$ cat config.mk
export PLATFORM = asap7
export DESIGN_NAME = ysyx_22040386_lsu_fsm
export DESIGN_NICKNAME = d
export VERILOG_FILES = /design/src/rtl/ysyx_22040386_lsu_pkg.sv /design/src/rtl/ysyx_22040386_lsu_align.sv /design/src/rtl/ysyx_22040386_lsu_fsm.sv
export SDC_FILE = /design/constraint.sdc
export NUM_CORES = 1
export LEC_CHECK = 0
export BUFFER_PORTS_ARGS = -buffer_cell BUFx3_ASAP7_75t_R
export CAP_MARGIN = 20
export CORE_ASPECT_RATIO = 1.75
export CORE_UTILIZATION = 59
export CORNER = BC
export CTS_CLUSTER_DIAMETER = 10
export CTS_CLUSTER_SIZE = 25
export DETAILED_ROUTE_END_ITERATION = 10
export HOLD_SLACK_MARGIN = 12.0
export PLACE_DENSITY = 0.89
export SLEW_MARGIN = 20
export SYNTH_ARGS = -nofsm -noshare
export SYNTH_HDL_FRONTEND = slang
export SYNTH_SLANG_ARGS = --single-unit
$ cat constraint.sdc
# times in ps, capacitances in fF
create_clock -name clk -period 415 [get_ports clk]
set_input_delay 83 -clock clk [delete_from_list [all_inputs] [get_ports clk]]
set_output_delay 83 -clock clk [all_outputs]
set_load 0.5 [all_outputs]
$ cat src/rtl/ysyx_22040386_lsu_pkg.sv
`default_nettype none
// ============================================================================
//  Module      : ysyx_22040386_lsu_pkg
//  Description : Shared definitions for the multi-cycle load/store unit:
//                access-size encodings, controller state encoding and the
//                position of the zero-extend flag inside mask_type.
//  Revision    : 1.0  initial release
// ============================================================================
package ysyx_22040386_lsu_pkg;

    // Access size, mask_type[1:0]
    localparam logic [1:0] SZ_B = 2'd0;
    localparam logic [1:0] SZ_H = 2'd1;
    localparam logic [1:0] SZ_W = 2'd2;
    localparam logic [1:0] SZ_D = 2'd3;

    // mask_type[ZEXT] = 1 selects zero extension of load data
    localparam int ZEXT = 2;

    typedef enum logic [1:0] {
        LSU_IDLE = 2'd0,
        LSU_REQ  = 2'd1,
        LSU_WAIT = 2'd2,
        LSU_RESP = 2'd3
    } lsu_state_e;

endpackage : ysyx_22040386_lsu_pkg
`default_nettype wire

$ cat src/rtl/ysyx_22040386_lsu_align.sv
`default_nettype none
// ============================================================================
//  Module      : ysyx_22040386_lsu_align
//  Description : Purely combinational lane alignment for an 8-lane data bus.
//                Flags misaligned accesses, builds the store byte mask and
//                lane-shifted store data, and extracts/extends load data.
//  Ports       : size_i     access size (SZ_B/H/W/D)
//                zext_i     1 = zero-extend load data
//                off_i      byte offset within the 8-byte word
//                wdata_i    right-justified store data
//                rdata_i    raw 8-byte-aligned read word
//                misalign_o access crosses its natural alignment
//                wmask_o    byte-enable mask
//                wdata_o    store data shifted into its lanes
//                rdata_o    extended load data
//  Revision    : 1.0  initial release
// ============================================================================
module ysyx_22040386_lsu_align
    import ysyx_22040386_lsu_pkg::*;
#(
    parameter int DATA_W = 64
) (
    input  logic [1:0]        size_i,
    input  logic              zext_i,
    input  logic [2:0]        off_i,
    input  logic [DATA_W-1:0] wdata_i,
    input  logic [DATA_W-1:0] rdata_i,
    output logic              misalign_o,
    output logic [7:0]        wmask_o,
    output logic [DATA_W-1:0] wdata_o,
    output logic [DATA_W-1:0] rdata_o
);

    logic [5:0]        w_shamt;
    logic [DATA_W-1:0] w_rshift;

    // Byte offset converted to a bit shift amount
    assign w_shamt  = {off_i, 3'b000};
    assign wdata_o  = wdata_i << w_shamt;
    // Bring the addressed lane down to bit 0 before extension
    assign w_rshift = rdata_i >> w_shamt;

    always_comb begin
        misalign_o = 1'b0;
        wmask_o    = 8'h00;
        rdata_o    = '0;
        unique case (size_i)
            SZ_B: begin
                wmask_o = 8'h01 << off_i;
                rdata_o = {{(DATA_W-8){w_rshift[7] & ~zext_i}}, w_rshift[7:0]};
            end
            SZ_H: begin
                misalign_o = off_i[0];
                wmask_o    = 8'h03 << off_i;
                rdata_o    = {{(DATA_W-16){w_rshift[15] & ~zext_i}}, w_rshift[15:0]};
            end
            SZ_W: begin
                misalign_o = |off_i[1:0];
                wmask_o    = 8'h0F << off_i;
                rdata_o    = {{(DATA_W-32){w_rshift[31] & ~zext_i}}, w_rshift[31:0]};
            end
            SZ_D: begin
                misalign_o = |off_i;
                wmask_o    = 8'hFF;
                rdata_o    = rdata_i;
            end
        endcase
    end

endmodule : ysyx_22040386_lsu_align
`default_nettype wire

$ cat src/rtl/ysyx_22040386_lsu_fsm.sv
`default_nettype none
// ============================================================================
//  Module      : ysyx_22040386_lsu_fsm
//  Description : Multi-cycle load/store controller between EXU and the data
//                memory port. One access outstanding at a time; valid/ready
//                on the EXU side, memory request and response side, and the
//                WBU result side.
//  Ports       : clk, rst_n                      clock, async active-low reset
//                in_valid/in_ready, in_mem_read, in_mem_write, in_mask_type,
//                in_addr, in_wdata, in_rd        access from EXU
//                mem_req_valid/ready, mem_req_we, mem_req_addr,
//                mem_req_wdata, mem_req_wmask    memory request
//                mem_rsp_valid, mem_rsp_rdata    memory response
//                out_valid/out_ready, out_rdata, out_rd, out_is_load,
//                out_misalign                    result to WBU
//  Revision    : 1.0  initial release
// ============================================================================
module ysyx_22040386_lsu_fsm
    import ysyx_22040386_lsu_pkg::*;
#(
    parameter int ADDR_W = 64,
    parameter int DATA_W = 64
) (
    input  logic              clk,
    input  logic              rst_n,
    // EXU side
    input  logic              in_valid,
    output logic              in_ready,
    input  logic              in_mem_read,
    input  logic              in_mem_write,
    input  logic [2:0]        in_mask_type,
    input  logic [ADDR_W-1:0] in_addr,
    input  logic [DATA_W-1:0] in_wdata,
    input  logic [4:0]        in_rd,
    // Memory request
    output logic              mem_req_valid,
    input  logic              mem_req_ready,
    output logic              mem_req_we,
    output logic [ADDR_W-1:0] mem_req_addr,
    output logic [DATA_W-1:0] mem_req_wdata,
    output logic [7:0]        mem_req_wmask,
    // Memory response
    input  logic              mem_rsp_valid,
    input  logic [DATA_W-1:0] mem_rsp_rdata,
    // WBU side
    output logic              out_valid,
    input  logic              out_ready,
    output logic [DATA_W-1:0] out_rdata,
    output logic [4:0]        out_rd,
    output logic              out_is_load,
    output logic              out_misalign
);

    lsu_state_e state_q, state_d;

    logic [ADDR_W-4:0] addr_hi_q;
    logic [2:0]        off_q;
    logic [1:0]        size_q;
    logic              zext_q;
    logic              we_q;
    logic              is_load_q;
    logic              misalign_q;
    logic [4:0]        rd_q;
    logic [DATA_W-1:0] wdata_q;
    logic [7:0]        wmask_q;
    logic [DATA_W-1:0] rdata_q;

    logic              w_idle;
    logic              w_accept;
    logic              w_access;
    logic              w_fault;
    logic [1:0]        w_al_size;
    logic              w_al_zext;
    logic [2:0]        w_al_off;
    logic              w_al_misalign;
    logic [7:0]        w_al_wmask;
    logic [DATA_W-1:0] w_al_wdata;
    logic [DATA_W-1:0] w_al_rdata;

    assign w_idle   = (state_q == LSU_IDLE);
    assign w_accept = in_valid && w_idle;
    assign w_access = in_mem_read || in_mem_write;
    // A no-op carries no size, so it can never fault
    assign w_fault  = w_access && w_al_misalign;

    // The aligner serves the incoming access while idle (misalign, mask,
    // store data) and the captured access afterwards (load extraction).
    assign w_al_size = w_idle ? in_mask_type[1:0]  : size_q;
    assign w_al_zext = w_idle ? in_mask_type[ZEXT] : zext_q;
    assign w_al_off  = w_idle ? in_addr[2:0]       : off_q;

    ysyx_22040386_lsu_align #(
        .DATA_W (DATA_W)
    ) u_align (
        .size_i     (w_al_size),
        .zext_i     (w_al_zext),
        .off_i      (w_al_off),
        .wdata_i    (in_wdata),
        .rdata_i    (mem_rsp_rdata),
        .misalign_o (w_al_misalign),
        .wmask_o    (w_al_wmask),
        .wdata_o    (w_al_wdata),
        .rdata_o    (w_al_rdata)
    );

    // ------------------------------------------------------------------
    // State machine
    // ------------------------------------------------------------------
    always_ff @(posedge clk or negedge rst_n) begin
        if (!rst_n) begin
            state_q <= LSU_IDLE;
        end else begin
            state_q <= state_d;
        end
    end

    always_comb begin
        state_d = state_q;
        unique case (state_q)
            LSU_IDLE: begin
                if (w_accept) begin
                    // Faults and no-ops skip memory but still produce a
                    // result so the WBU sees them in program order.
                    if (w_fault || !w_access) begin
                        state_d = LSU_RESP;
                    end else begin
                        state_d = LSU_REQ;
                    end
                end
            end
            LSU_REQ: begin
                if (mem_req_ready) begin
                    state_d = LSU_WAIT;
                end
            end
            LSU_WAIT: begin
                if (mem_rsp_valid) begin
                    state_d = LSU_RESP;
                end
            end
            LSU_RESP: begin
                if (out_ready) begin
                    state_d = LSU_IDLE;
                end
            end
        endcase
    end

    // ------------------------------------------------------------------
    // Access capture and load-data latch
    // ------------------------------------------------------------------
    always_ff @(posedge clk or negedge rst_n) begin
        if (!rst_n) begin
            addr_hi_q  <= '0;
            off_q      <= '0;
            size_q     <= '0;
            zext_q     <= 1'b0;
            we_q       <= 1'b0;
            is_load_q  <= 1'b0;
            misalign_q <= 1'b0;
            rd_q       <= '0;
            wdata_q    <= '0;
            wmask_q    <= '0;
            rdata_q    <= '0;
        end else if (w_accept) begin
            addr_hi_q  <= in_addr[ADDR_W-1:3];
            off_q      <= in_addr[2:0];
            size_q     <= in_mask_type[1:0];
            zext_q     <= in_mask_type[ZEXT];
            // Read+write together is treated as a store
            we_q       <= in_mem_write;
            is_load_q  <= in_mem_read && !in_mem_write;
            misalign_q <= w_fault;
            rd_q       <= in_rd;
            wdata_q    <= w_al_wdata;
            wmask_q    <= w_al_wmask;
            // Cleared here so stores, no-ops and faults report zero
            rdata_q    <= '0;
        end else if ((state_q == LSU_WAIT) && mem_rsp_valid && !we_q) begin
            rdata_q    <= w_al_rdata;
        end
    end

    // ------------------------------------------------------------------
    // Outputs
    // ------------------------------------------------------------------
    assign in_ready      = w_idle;
    assign mem_req_valid = (state_q == LSU_REQ);
    assign mem_req_we    = we_q;
    assign mem_req_addr  = {addr_hi_q, 3'b000};
    assign mem_req_wdata = wdata_q;
    assign mem_req_wmask = wmask_q;

    assign out_valid     = (state_q == LSU_RESP);
    assign out_rdata     = rdata_q;
    assign out_rd        = rd_q;
    assign out_is_load   = is_load_q;
    assign out_misalign  = misalign_q;

endmodule : ysyx_22040386_lsu_fsm
`default_nettype wire

# Yosys cells after proc, flatten, opt, wreduce, memory -nomap -nowiden
# Index checks and enable logic that the tools add are counted.
[op_classes] shifts=5 reduce_logical=16 n_mux=14 eq_ne=10 n_bitwise=4
[op_table] cell="$pmux 64 s4" n=1
[op_table] cell="$mux 64" n=2
[op_table] cell="$shl 64x6->64" n=1
[op_table] cell="$shr 64x6->32" n=1
[op_table] cell="$pmux 8 s4" n=1
[op_table] cell="$mux 2" n=6
[op_table] cell="$eq 2x2->1 const B" n=4
[op_table] cell="$pmux 2 s4" n=1
[op_table] cell="$shl 1x3->8 const A" n=1
[op_table] cell="$shl 2x3->8 const A" n=1
[op_table] cell="$shl 4x3->8 const A" n=1
[op_table] cell="$ne 2x1->1 const B" n=3
[op_table] cell="$logic_and 1x1->1" n=5
[op_table] cell="$eq 2x1->1 const B" n=2
[op_table] cell="$logic_not 2->1" n=2
[op_table] cell="$reduce_and 4->1" n=1
[op_table] cell="$and 1x1->1" n=3
[op_table] cell="$logic_not 1->1" n=3
[op_table] cell="$mux 3" n=1
[op_table] cell="$pmux 1 s3" n=1
[op_table] cell="$reduce_or 3->1" n=1
[op_table] cell="$logic_or 1x1->1" n=2
[op_table] cell="$ne 2x2->1 const B" n=1
[op_table] cell="$reduce_bool 2->1" n=1
[op_table] cell="3 further kinds" n=3
[totals] word_cells=61 ff_bits=213 out_inout_bits=211 input_bits=208

# Depth between registers and ports, before layout
# Gate-level depths: netlist of the first run.
[logic_depth] depth_word=9 ltp_mapped=12 depth_no_buf=8

# By module
# From an unflattened synthesis of the first run, not the netlist that was laid out.
[hier_totals] cells_unflattened=1603 area_unflattened_um2=205.184
[modules_own_cells] module="ysyx_22040386_lsu_fsm" area_each_um2=132.970 seq_area_each_um2=80.744 cells_each=865 instances=1
[modules_own_cells] module="ysyx_22040386_lsu_align" area_each_um2=72.215 seq_area_each_um2=0.000 cells_each=738 instances=1

# Worst setup path before layout of the first run
# Ideal clock, no wire load.
[synth_path] path_kind="input to register" start="input in_addr[0]" end="register rdata_q[33], in the netlist out_rdata[33]" setup_slack_ps=134.3 stages=10 setup_time_ps=14.7 n_path_buf=3 arrival_time_ps=266.1 path_cell_list="NAND3x1 -> BUFx3 -> AND2x2 -> BUFx3 -> AND4x1 -> OR4x1 -> AND3x1 -> OR2x2 -> BUFx3 -> OA21x2"
[synth_via] elab_chain_cells=6
[synth_rtl] element="from (decl)" line="ysyx_22040386_lsu_fsm.sv:32" rtl="input logic [ADDR_W-1:0] in_addr,"
[synth_rtl] element="$mux 3 (*)" line="ysyx_22040386_lsu_fsm.sv:90" rtl="assign w_al_off = w_idle ? in_addr[2:0] : off_q;"
[synth_rtl] element="$shr 64x6->32 (*)" line="ysyx_22040386_lsu_align.sv:41" rtl="assign w_rshift = rdata_i >> w_shamt;"
[synth_rtl] element="$and 1x1->1 (on tied branches)" line="ysyx_22040386_lsu_align.sv:60, ysyx_22040386_lsu_align.sv:50, ysyx_22040386_lsu_align.sv:55"
[synth_rtl] element="$pmux 64 s4 (*)" line="ysyx_22040386_lsu_align.sv:47" rtl="unique case (size_i)"
[synth_rtl] element="$mux 64 (*)" line="ysyx_22040386_lsu_fsm.sv:179" rtl="end else if ((state_q == LSU_WAIT) && mem_rsp_valid && !we_q) begin"
[synth_rtl] element="$mux 64 (*)" line="ysyx_22040386_lsu_fsm.sv:165" rtl="end else if (w_accept) begin"
[synth_rtl] element="to (signal assigned)" line="ysyx_22040386_lsu_fsm.sv:180" rtl="rdata_q <= w_al_rdata;"
[synth_rtl] element="to (decl)" line="ysyx_22040386_lsu_fsm.sv:66" rtl="logic [DATA_W-1:0] rdata_q;"
# Every way passes the cells marked *; elsewhere a longest branch is shown, timed or not. The select of a mux whose other input is x is not followed.
# A chain may end at the register's enable or synchronous reset.

# Worst setup path after layout of the first run
[layout_path] start="register state_q[0]" end="register rdata_q[61], in the netlist out_rdata[61]"
[layout_via] elab_chain_cells=7
[layout_rtl] element="from (decl)" line="ysyx_22040386_lsu_fsm.sv:54" rtl="lsu_state_e state_q, state_d;"
[layout_rtl] element="from (signal assigned)" line="ysyx_22040386_lsu_fsm.sv:113" rtl="state_q <= state_d;"
[layout_rtl] element="$logic_not 2->1" line="ysyx_22040386_lsu_fsm.sv:80" rtl="assign w_idle = (state_q == LSU_IDLE);"
[layout_rtl] element="$mux 3 / $mux 1 (equally long branches)" line="ysyx_22040386_lsu_fsm.sv:90, ysyx_22040386_lsu_fsm.sv:89"
[layout_rtl] element="$shr 64x6->32 / $not 1->1 (equally long branches)"
[layout_rtl] element="$and 1x1->1 (on tied branches)" line="ysyx_22040386_lsu_align.sv:60, ysyx_22040386_lsu_align.sv:50, ysyx_22040386_lsu_align.sv:55"
[layout_rtl] element="$pmux 64 s4" line="ysyx_22040386_lsu_align.sv:47"
[layout_rtl] element="$mux 64" line="ysyx_22040386_lsu_fsm.sv:179"
[layout_rtl] element="$mux 64" line="ysyx_22040386_lsu_fsm.sv:165"
# Several ways; a longest one is shown, not always the timed one. The select of a mux whose other input is x is not followed.

==> results.yml, run 1 <==
finish:
  area_growth_syn_to_layout_pct: 24.1
  final_nets: 2216
  fin_area_um2: 241
  layout-drive-gt1-share_pct: 37.1
  fillers: 1671
  final_cells: 2184
  diodes: 0
grt:
  grt_max_degree: 115
  grt_pass1_vias: 15694
  grt_util_m2_pct: 34.5
  top_usage_layer: "M3"
  overflow: 0
  grt_util_all_layers_pct: 17.5
  grt_use_m3_pct: 37.7
  grt_util_m4_pct: 5.38
  grt_pass1_wl_mm: 8.98
route:
  via_per_inst: 8.02
  wl_mm: 6.18
  avgRoutedWirePerCell_um: 2.83
  drc: 0
  drt_iter0_drc: 609
  first_pass_iters: 4
  postRouteAntennaNets: 0
  num_vias: 17505
synthesis:
  synth_area_um2: 194
  synth_cell_types: 33
  ys_ff_latch: 213
  synth_area_leaders: "DFFASRHQNx1 42%, AO21x1 13%, OA21x2 5.9%, INVx1 4.8%, BUFx2 4.8%"
  ys_warn_count: 1
  synth_sequential_area_ratio_pct: 41.5
  netlist.top_cell.by_area: "DFFASRHQNx1"
  post_synth.cell_area_avg_um2: 0.131
  netlist_instances: 1486
  synth_top_area_share_pct: 41.5
setup_path:
  required_ps: 460
  path_common_cell: "OA21x2"
  path_cells: "NAND2x2 -> INVx4 -> OA21x2 -> AND2x2 -> AO22x2 -> OA211x2 -> OR2x2 -> OA21x2"
  critPathSlowestCell: "DFFASRHQNx1"
  critPathArrivalTime_ps: 433
  r2r-start: "state_q[0]$_DFFE_PN0P_"
  worst-path-buf-inv: 1
  crit_family: "compound AO/OA/AOI/OAI gates"
  critPathLaunchType: "register"
  cp_max_fo: 33
  path_depth: 8
  crit_type: "reg2reg"
  worstRegToRegCells: 8
  max_stage_delay_ps: 82
  rrSetupSlack_ps: 27
  cp-startpoint: "state_q[0]$_DFFE_PN0P_"
  end_kind: "register"
  endpoint: "out_rdata[61]$_DFFE_PN0P_"
  rr_endpoint: "out_rdata[61]$_DFFE_PN0P_"
sta:
  drv_slew: 0
  final_hold_viol_count: 0
  rsz0062_at_grt: "no"
  clock_skew_ps: 4.91
  relSlewSlack_pct: 22.0
  setup_tns_ps: 0
  final-setup-viol-count: 0
  whs_ps: 33.8
  final.period_utilization_pct: 93.4
  max_freq_ghz: 2.58
  finalCriticalPeriod_ps: 388
  worst_slew_pin_slew_ps: 250
die:
  core_um2: 325
  die_y_um: 26.0
  die_w_um: 15.7
  placementRows: 88
  dieArea_um2: 409
  start_util_pct: 59.9
  ios: 419
pwr:
  leakage_uw: 0.129
  power.density_nw_per_um2: 23000
  ir_drop_v: 0.00827
cts:
  cts_tree: "built"
  cts.hold.buffers_added: 0
  cts.sinks: 213
  clockBufferDepth: 3
  numCtsBuffers: 12
  cts_setup_buffers: 0
  path_clk_slew_ps: 15
  cts.repair.resized: 0
  clk_latency_ps: 61
  cts_max_level: 1
  cts_root_buffer: "BUFx8"
place:
  dp_hpwl_mm: 4.72
  post_dp_cell_area_um2: 237
  placedCellCount: 2169
  gp_congestion: 0.615
  io_buffers: 415
hold_path:
  hold_class: "in2reg"
run:
  cap_violations: 0
status:
  status: "completed"
registers in the layout, indices dropped and copies added (netlist names):
register and cells:
mem_req_wdata 64, out_rdata 64, addr_hi_q 61, mem_req_wmask 8
out_rd 5, off_q 3, size_q 2, state_q 2
mem_req_we 1, out_is_load 1, out_misalign 1, zext_q 1
report_power, final:
group	switching [µW]	leakage, µW	total [µW]	internal, µW
clock network	263	0.00386	519	256
logic	1870	0.102	3730	1860
registers	128	0.0235	1290	1160
cell type report:
| cell class | count | area (µm²) | share of cell area, % |
|---|---|---|---|
| Tap cell | 176 | 5.13 | 2.13 |
| Timing Repair Buffer | 440 | 39.3 | 16.3 |
| Inverter | 214 | 9.40 | 3.90 |
| Tie cell | 216 | 9.45 | 3.92 |
| Multi-Input combinational cell | 911 | 93.1 | 38.6 |
| Sequential cell | 213 | 80.7 | 33.5 |
| Clock buffer | 13 | 3.73 | 1.55 |
| Clock inverter | 1 | 0.321 | 0.133 |
Yosys cell counts, drive strengths merged:
master,instances
INV,214
OAI21,13
AO32,73
OA21,112
AO21,284
OAI22,9
TIELO,1
NAND2,7
AO221,54
AND2,99
DFFASRHQN,213
XNOR2,1
BUF,146
NAND3,3
AND4,3
OR2,23
AND3,103
AO222,19
OA211,13
TIEHI,1
AO22,41
OR4,3
OA22,15
NOR2,17
OR3,15
AOI21,4
worst register-to-register path, stage by stage, from the launching register on:
cell	delay, ps
DFFASRHQNx1	82
NAND2x2	21
INVx4	22
OA21x2	45
AND2x2	51
AO22x2	29
OA211x2	31
OR2x2	49
OA21x2	43
cells by family after synthesis:
logic type	count (synthesis)	share of synthesized area, %
other cells	2	0.0450
xor+xnor	1	0.0825
compound gates	637	35.2
flops	213	41.5
buf+inv	360	10.6
simple gates	273	12.5
placed cells by master (no fill, tap or decap), types with 9 or more instances in the layout:
cell type    count
BUFx3          429
AO21x1         283
INVx1          213
DFFASRHQNx1    213
TIEHIx1        213
OA21x2         112
AND3x1         102
AND2x2          98
AO32x1          73
AO221x1         54
AO22x1          40
OR2x2           23
AO222x2         19
NOR2x1          17
OR3x1           15
OA22x2          15
OAI21x1         13
OA211x2         13
BUFx16f         11
OAI22x1          9
BUFx6f           9
metrics by stage:
step                utilization (%)  setup WS [ps]  total power [µW]
floorplan                         -            134              4170
global placement               72.9           39.9              4920
detailed placement             72.9           34.8              4970
CTS                            74.2           31.0              5480
global route                   74.3           18.5              5670
finish                         74.3           27.5              5550
worst min path at each step:
| stage | start | end | slack, ps | cells past startpoint |
|---|---|---|---|---|
| floorplan | mem_req_wdata[28]$_DFFE_PN0P_ | mem_req_wdata[28]$_DFFE_PN0P_ | 37 | 1 |
| detailed placement | mem_req_wdata[31]$_DFFE_PN0P_ | mem_req_wdata[31]$_DFFE_PN0P_ | 39 | 1 |
| global route | in_wdata[2] | mem_req_wdata[2]$_DFFE_PN0P_ | 32 | 2 |
| finish | in_wdata[0] | mem_req_wdata[0]$_DFFE_PN0P_ | 34 | 2 |
| global placement | mem_req_wdata[25]$_DFFE_PN0P_ | mem_req_wdata[25]$_DFFE_PN0P_ | 39 | 1 |
| CTS | in_wdata[2] | mem_req_wdata[2]$_DFFE_PN0P_ | 32 | 2 |
metal layers:
metal  wire length, µm  vias up
M1                   -     6080
M7                   5        -
M2                1500     9023
M4                1060      337
M5                 500        6
M3                3110     2057
M6                   0        2
No activity file was read; power rests on OpenSTA's default activity.
==> run 2: changes to the inputs <==
ABC_AREA = 1   (was not set)
CORE_MARGIN = 1.5   (was not set)
CORE_UTILIZATION = 60   (was 59)
==> run 2 against run 1 <==
- first-iteration DRC count shrank 38%
- register-to-register slack lost 18 ps
- routed wire length grew 2.0%
- critical path depth grew 2
- maximum frequency shrank 4.4%
- synthesized area grew 9.5%
- synthesized cell count grew 16%
- via count grew 1.4%
- count of clock-buffer cells in the layout is the same
- cell area grew 9.5%
- critical path type unchanged
==> results.yml, run 2 <==
sta:
  finalCriticalPeriod_ps: 406
  max_freq_ghz: 2.47
  final.period_utilization_pct: 97.7
  setup_tns_ps: 0
  layout_setup_ws_ps: 9.48
  worst_slew_pin_slew_ps: 283
  clock_skew_ps: 6.38
  relSlewSlack_pct: 11.7
  drv_slew: 0
  rsz0062_at_grt: "no"
  final-setup-viol-count: 0
  final_hold_viol_count: 0
setup_path:
  crit_type: "reg2reg"
  path_cells: "AOI21x1 -> INVx2 -> NAND2x2 -> BUFx6f -> NAND2x1 -> OAI21x1 -> AND2x2 -> AO21x1 -> NAND2x1 -> AOI22x1"
  worstRegToRegCells: 10
  end_kind: "register"
  rrSetupSlack_ps: 9
  critPathSlowestCell: "DFFASRHQNx1"
  critPathLaunchType: "register"
  max_stage_delay_ps: 81
  path_common_cell: "NAND2x1"
  cp_max_fo: 109
  critPathArrivalTime_ps: 457
  required_ps: 467
synthesis:
  ys_warn_count: 1
  synth_sequential_area_ratio_pct: 37.9
  synth-xor-area-share_pct: 0.0753
  synthAdderAreaFrac_pct: 0
  synth_ff_type: "DFFASRHQNx1"
  ys_ff_latch: 213
  synth_most_common_cell: "NAND2x1"
  synth_area_um2: 213
  synth_cell_types: 36
  synthArstFlopShare_pct: 100
  synth_area_leaders: "DFFASRHQNx1 38%, NAND2x1 13%, OAI21x1 9.6%, AO21x1 6.7%, NOR2x1 6.4%"
  netlist_instances: 1718
  synthTopCellsByCount: "326 x NAND2x1, 274 x INVx1, 213 x DFFASRHQNx1, 176 x OAI21x1, 163 x AO21x1"
  synth-compound-area-share_pct: 27.7
  synth_top_area_share_pct: 37.9
  synth_comb_area_leader: "compound AO/OA/AOI/OAI gates"
  yosys.area_share.simple_pct: 24.2
  post_synth.cell_area_avg_um2: 0.124
  netlist.top_cell.by_area: "DFFASRHQNx1"
grt:
  grt_use_m3_pct: 32.9
  grt_util_m4_pct: 7.26
  grt_pass1_vias: 16481
  grt_pass1_wl_mm: 9.38
  grt_util_all_layers_pct: 15.4
  overflow: 0
  grt_util_m2_pct: 29.3
  grt_max_degree: 129
  top_usage_layer: "M3"
die:
  dieArea_um2: 481
  start_util_pct: 61.0
  die_w_um: 17.2
  placementRows: 91
  ios: 419
  core_um2: 349
  die_y_um: 27.9
pwr:
  leakage_uw: 0.137
  p_total_uw: 6160
  power.density_nw_per_um2: 23400
  ir_drop_v: 0.0102
finish:
  fillers: 1810
  final_nets: 2493
  multi_input_area_um2: 111
  regArea_um2: 80.7
  final_util_pct: 75.7
  final_common_cell: "BUFx3"
  layout-drive-gt1-share_pct: 25.9
  diodes: 0
  area_growth_syn_to_layout_pct: 24.0
  final_cell_mix: "442 x BUFx3, 326 x NAND2x1, 273 x INVx1, 213 x DFFASRHQNx1, 213 x TIEHIx1"
route:
  num_vias: 17744
  drc: 0
  avgRoutedWirePerCell_um: 2.55
  postRouteAntennaNets: 0
  wl_mm: 6.30
  drt_iter0_drc: 377
  via_per_inst: 7.19
  first_pass_iters: 4
cts:
  clk_latency_ps: 62
  numCtsBuffers: 12
  path_clk_slew_ps: 23
  cts_setup_buffers: 0
  cts_max_level: 1
  cts.hold.buffers_added: 0
  cts.sinks: 213
  cts.repair.resized: 0
  clockBufferDepth: 3
  cts_tree: "built"
  cts_root_buffer: "BUFx8"
run:
  cap_violations: 0
place:
  io_buffers: 415
  place_worst_setup_slack_ps: 46.2
  gp_congestion: 0.602
  dp_hpwl_mm: 4.87
status:
  status: "completed"
hold_path:
  hold_class: "in2reg"
  min_path_cells: 2
## run 2: cell count changes in the layout (fill, tap and decap cells not counted), moves of 60 or more
| cell | previous run | this run |
|---|---|---|
| AND2x2 | 98 | 28 |
| AND3x1 | 102 | 36 |
| NOR2x1 | 17 | 153 |
| INVx1 | 213 | 273 |
| NAND2x1 | 4 | 326 |
| AO21x1 | 283 | 163 |
| OAI21x1 | 13 | 176 |
## run 2: path summary, 6_finish.rpt
kind	startpoint	to
setup / recovery	state_q[1]$_DFFE_PN0P_	mem_req_wdata[57]$_DFFE_PN0P_
hold / removal	in_addr[11]	addr_hi_q[8]$_DFFE_PN0P_
setup reg to reg	state_q[1]$_DFFE_PN0P_	mem_req_wdata[57]$_DFFE_PN0P_
hold reg to reg	off_q[2]$_DFFE_PN0P_	off_q[2]$_DFFE_PN0P_
max in group asynchronous	rst_n	mem_req_wdata[61]$_DFFE_PN0P_
min in group asynchronous	rst_n	mem_req_wdata[17]$_DFFE_PN0P_
## run 2: worst max-delay path, delay by kind of cell, from the launching register on
family	cells	cell delay, ps
simple gates	4	98
flops	1	81
compound gates	4	78
buf+inv	2	51
## run 2: through the flow
stage / instance area (µm²) / cells / hold WS (ps)
2_1_floorplan: 222 / 1932 / 38.1
3_5_place_dp: 259 / 2451 / 39.4
5_1_grt: 264 / 2467 / 25.8
6_report: 264 / 2467 / 26.5
3_3_place_gp: 259 / 2449 / 39.1
4_1_cts: 263 / 2465 / 26.4
## run 2: metal layers
| layer | share of wire [%] | wire length, µm |
|---|---|---|
| M6 | 0 | 0 |
| M2 | 27 | 1700 |
| M4 | 16 | 1020 |
| M5 | 6.6 | 418 |
| M7 | 0 | 0 |
| M3 | 50 | 3160 |
## run 2: logic make-up (layout without fill, tap and decap cells)
kind of cell    after synthesis  in the layout
compound gates              534            534
xor+xnor                      1              1
buf+inv                     397            750
flops                       213            213
other cells                   2            216
simple gates                571            571
## run 2: area by class of cell
type	instances	share of cell area, %
clock buffer	13	1.41
timing repair buffer	459	15.7
multi-input combinational	1106	41.9
tap	182	2.01
inverter	277	4.61
clock inverter	1	0.122
sequential	213	30.6
tie	216	3.58
## run 2: power breakdown
group	switching [µW]	internal (µW)	leakage (µW)
registers	204	1230	0.0237
logic	2440	1770	0.110
clock network	266	256	0.00386
==> run 3: changes to the inputs <==
--- a/config.mk
+++ b/config.mk
@@ -17,4 +17,5 @@
 export DETAILED_ROUTE_END_ITERATION = 10
 export HOLD_SLACK_MARGIN = 12.0
+export MAX_ROUTING_LAYER = M5
 export PLACE_DENSITY = 0.89
 export SLEW_MARGIN = 20
==> constraint.sdc (replaced) <==
# times in ps, capacitances in fF
create_clock -name clk -period 415 [get_ports clk]
set_input_delay 103.75 -clock clk [delete_from_list [all_inputs] [get_ports clk]]
set_output_delay 103.75 -clock clk [all_outputs]
set_load 0.5 [all_outputs]
==> run 3 against run 2 <==
- maximum frequency grew 1.0%
- worst hold slack gained 14 ps
- sequential share of layout area grew 0.095 points
- power shrank 0.37%
- worst setup slack gained 4.1 ps
- critical path depth is the same
- clock skew shrank 1.3 ps
- critical path type unchanged
==> results.yml, run 3 (synthesis gave the netlist of run 2 again) <==
grt:
  grt_pass1_wl_mm: 9.24
  grt_pass1_vias: 16320
  grt_max_degree: 132
  overflow: 0
  grt_util_all_layers_pct: 19.8
setup_path:
  crit_type: "reg2reg"
  critPathLaunchType: "register"
  cp_max_fo: 58
  required_ps: 464
  critPathArrivalTime_ps: 450
  end_kind: "register"
hold_path:
  hold_class: "reg2reg"
die:
  dieArea_um2: 481
  core_um2: 349
  start_util_pct: 61.0
  placementRows: 91
  die_w_um: 17.2
  die_y_um: 27.9
  ios: 419
route:
  via_per_inst: 7.10
  wl_m2_mm: 1.77
  drt_iter0_drc: 486
  num_vias: 17479
  m4_length_um: 938
  wl_mm: 6.24
  first_pass_iters: 4
  wl_m3_mm: 3.11
  avgRoutedWirePerCell_um: 2.53
  postRouteAntennaNets: 0
  drc: 0
sta:
  max_freq_ghz: 2.49
  relSlewSlack_pct: 1.46
  worst_slew_pin_slew_ps: 315
  drv_slew: 0
  final_hold_viol_count: 0
  whs_ps: 40.3
  finalCriticalPeriod_ps: 401
  final.period_utilization_pct: 96.7
  rsz0062_at_grt: "no"
  setup_tns_ps: 0
  final-setup-viol-count: 0
  clock_skew_ps: 5.12
cts:
  cts.hold.buffers_added: 0
  clk_latency_ps: 62
  numCtsBuffers: 12
  path_clk_slew_ps: 16
  cts.repair.resized: 0
  clockBufferDepth: 3
  cts_root_buffer: "BUFx8"
  cts_setup_buffers: 0
  cts.sinks: 213
  cts_tree: "built"
  cts_max_level: 1
place:
  io_buffers: 415
  gp_congestion: 0.680
  dp_hpwl_mm: 4.83
  placedCellCount: 2448
finish:
  final_common_cell: "BUFx3"
  final_cells: 2462
  final_nets: 2488
  final_util_pct: 75.4
  layout-drive-gt1-share_pct: 25.7
  fillers: 1797
  area_growth_syn_to_layout_pct: 23.6
  final_cell_mix: "441 x BUFx3, 326 x NAND2x1, 273 x INVx1, 213 x DFFASRHQNx1, 213 x TIEHIx1"
  diodes: 0
pwr:
  ir_drop_v: 0.0101
  power.density_nw_per_um2: 23300
  leakage_uw: 0.137
  p_total_uw: 6140
status:
  status: "completed"
run:
  cap_violations: 0
-- run 3: worst max-delay path, cell delays in order (launching register included) --
cell         delay [ps]
DFFASRHQNx1          81
AOI21x1              33
INVx2                40
NAND2x2              31
BUFx3                47
NAND2x1              34
OAI21x1              14
AND2x2               21
AO21x1               19
NAND2x1              11
AOI22x1               9
-- run 3: report_power, final --
part | internal, µW | switching, µW
logic | 1750 | 2430
clock network | 256 | 264
registers | 1230 | 209
total | 3240 | 2900
-- run 3: per-layer routing --
metal  vias up  share of wire [%]  GRT usage, %
M1        6377                  -             -
M2        9211                 28          30.3
M3        1610                 50          32.3
M4         281                 15          5.93
M5           0                6.7          5.89
M6           0                  0             -
M7           -                  0             -
-- run 3: final timing paths --
check                                              start                            end  slack (ps)  cells after the start
setup / recovery                  state_q[1]$_DFFE_PN0P_  mem_req_wdata[56]$_DFFE_PN0P_          14                     10
hold / removal             mem_req_wdata[54]$_DFFE_PN0P_  mem_req_wdata[54]$_DFFE_PN0P_          40                      1
setup reg to reg                  state_q[1]$_DFFE_PN0P_  mem_req_wdata[56]$_DFFE_PN0P_          14                     10
hold reg to reg            mem_req_wdata[54]$_DFFE_PN0P_  mem_req_wdata[54]$_DFFE_PN0P_          40                      1
max in group asynchronous                          rst_n      addr_hi_q[54]$_DFFE_PN0P_         222                      2
min in group asynchronous                          rst_n  mem_req_wdata[20]$_DFFE_PN0P_          51                      1
-- run 3: through the flow --
step	setup WS, ps	cell area (µm²)
3_3_place_gp	46.4	259
3_5_place_dp	38.5	259
6_report	13.6	263
5_1_grt	15.4	263
4_1_cts	37.4	263
2_1_floorplan	116	222
-- run 3: area by class of cell --
cell class | count | area (µm²) | share of cell area (%)
Sequential cell | 213 | 80.7 | 30.7
Clock inverter | 1 | 0.321 | 0.122
Multi-Input combinational cell | 1106 | 111 | 42.1
Tie cell | 216 | 9.45 | 3.59
Clock buffer | 13 | 3.73 | 1.42
Tap cell | 182 | 5.31 | 2.02
Inverter | 277 | 12.2 | 4.63
Timing Repair Buffer | 454 | 40.7 | 15.5
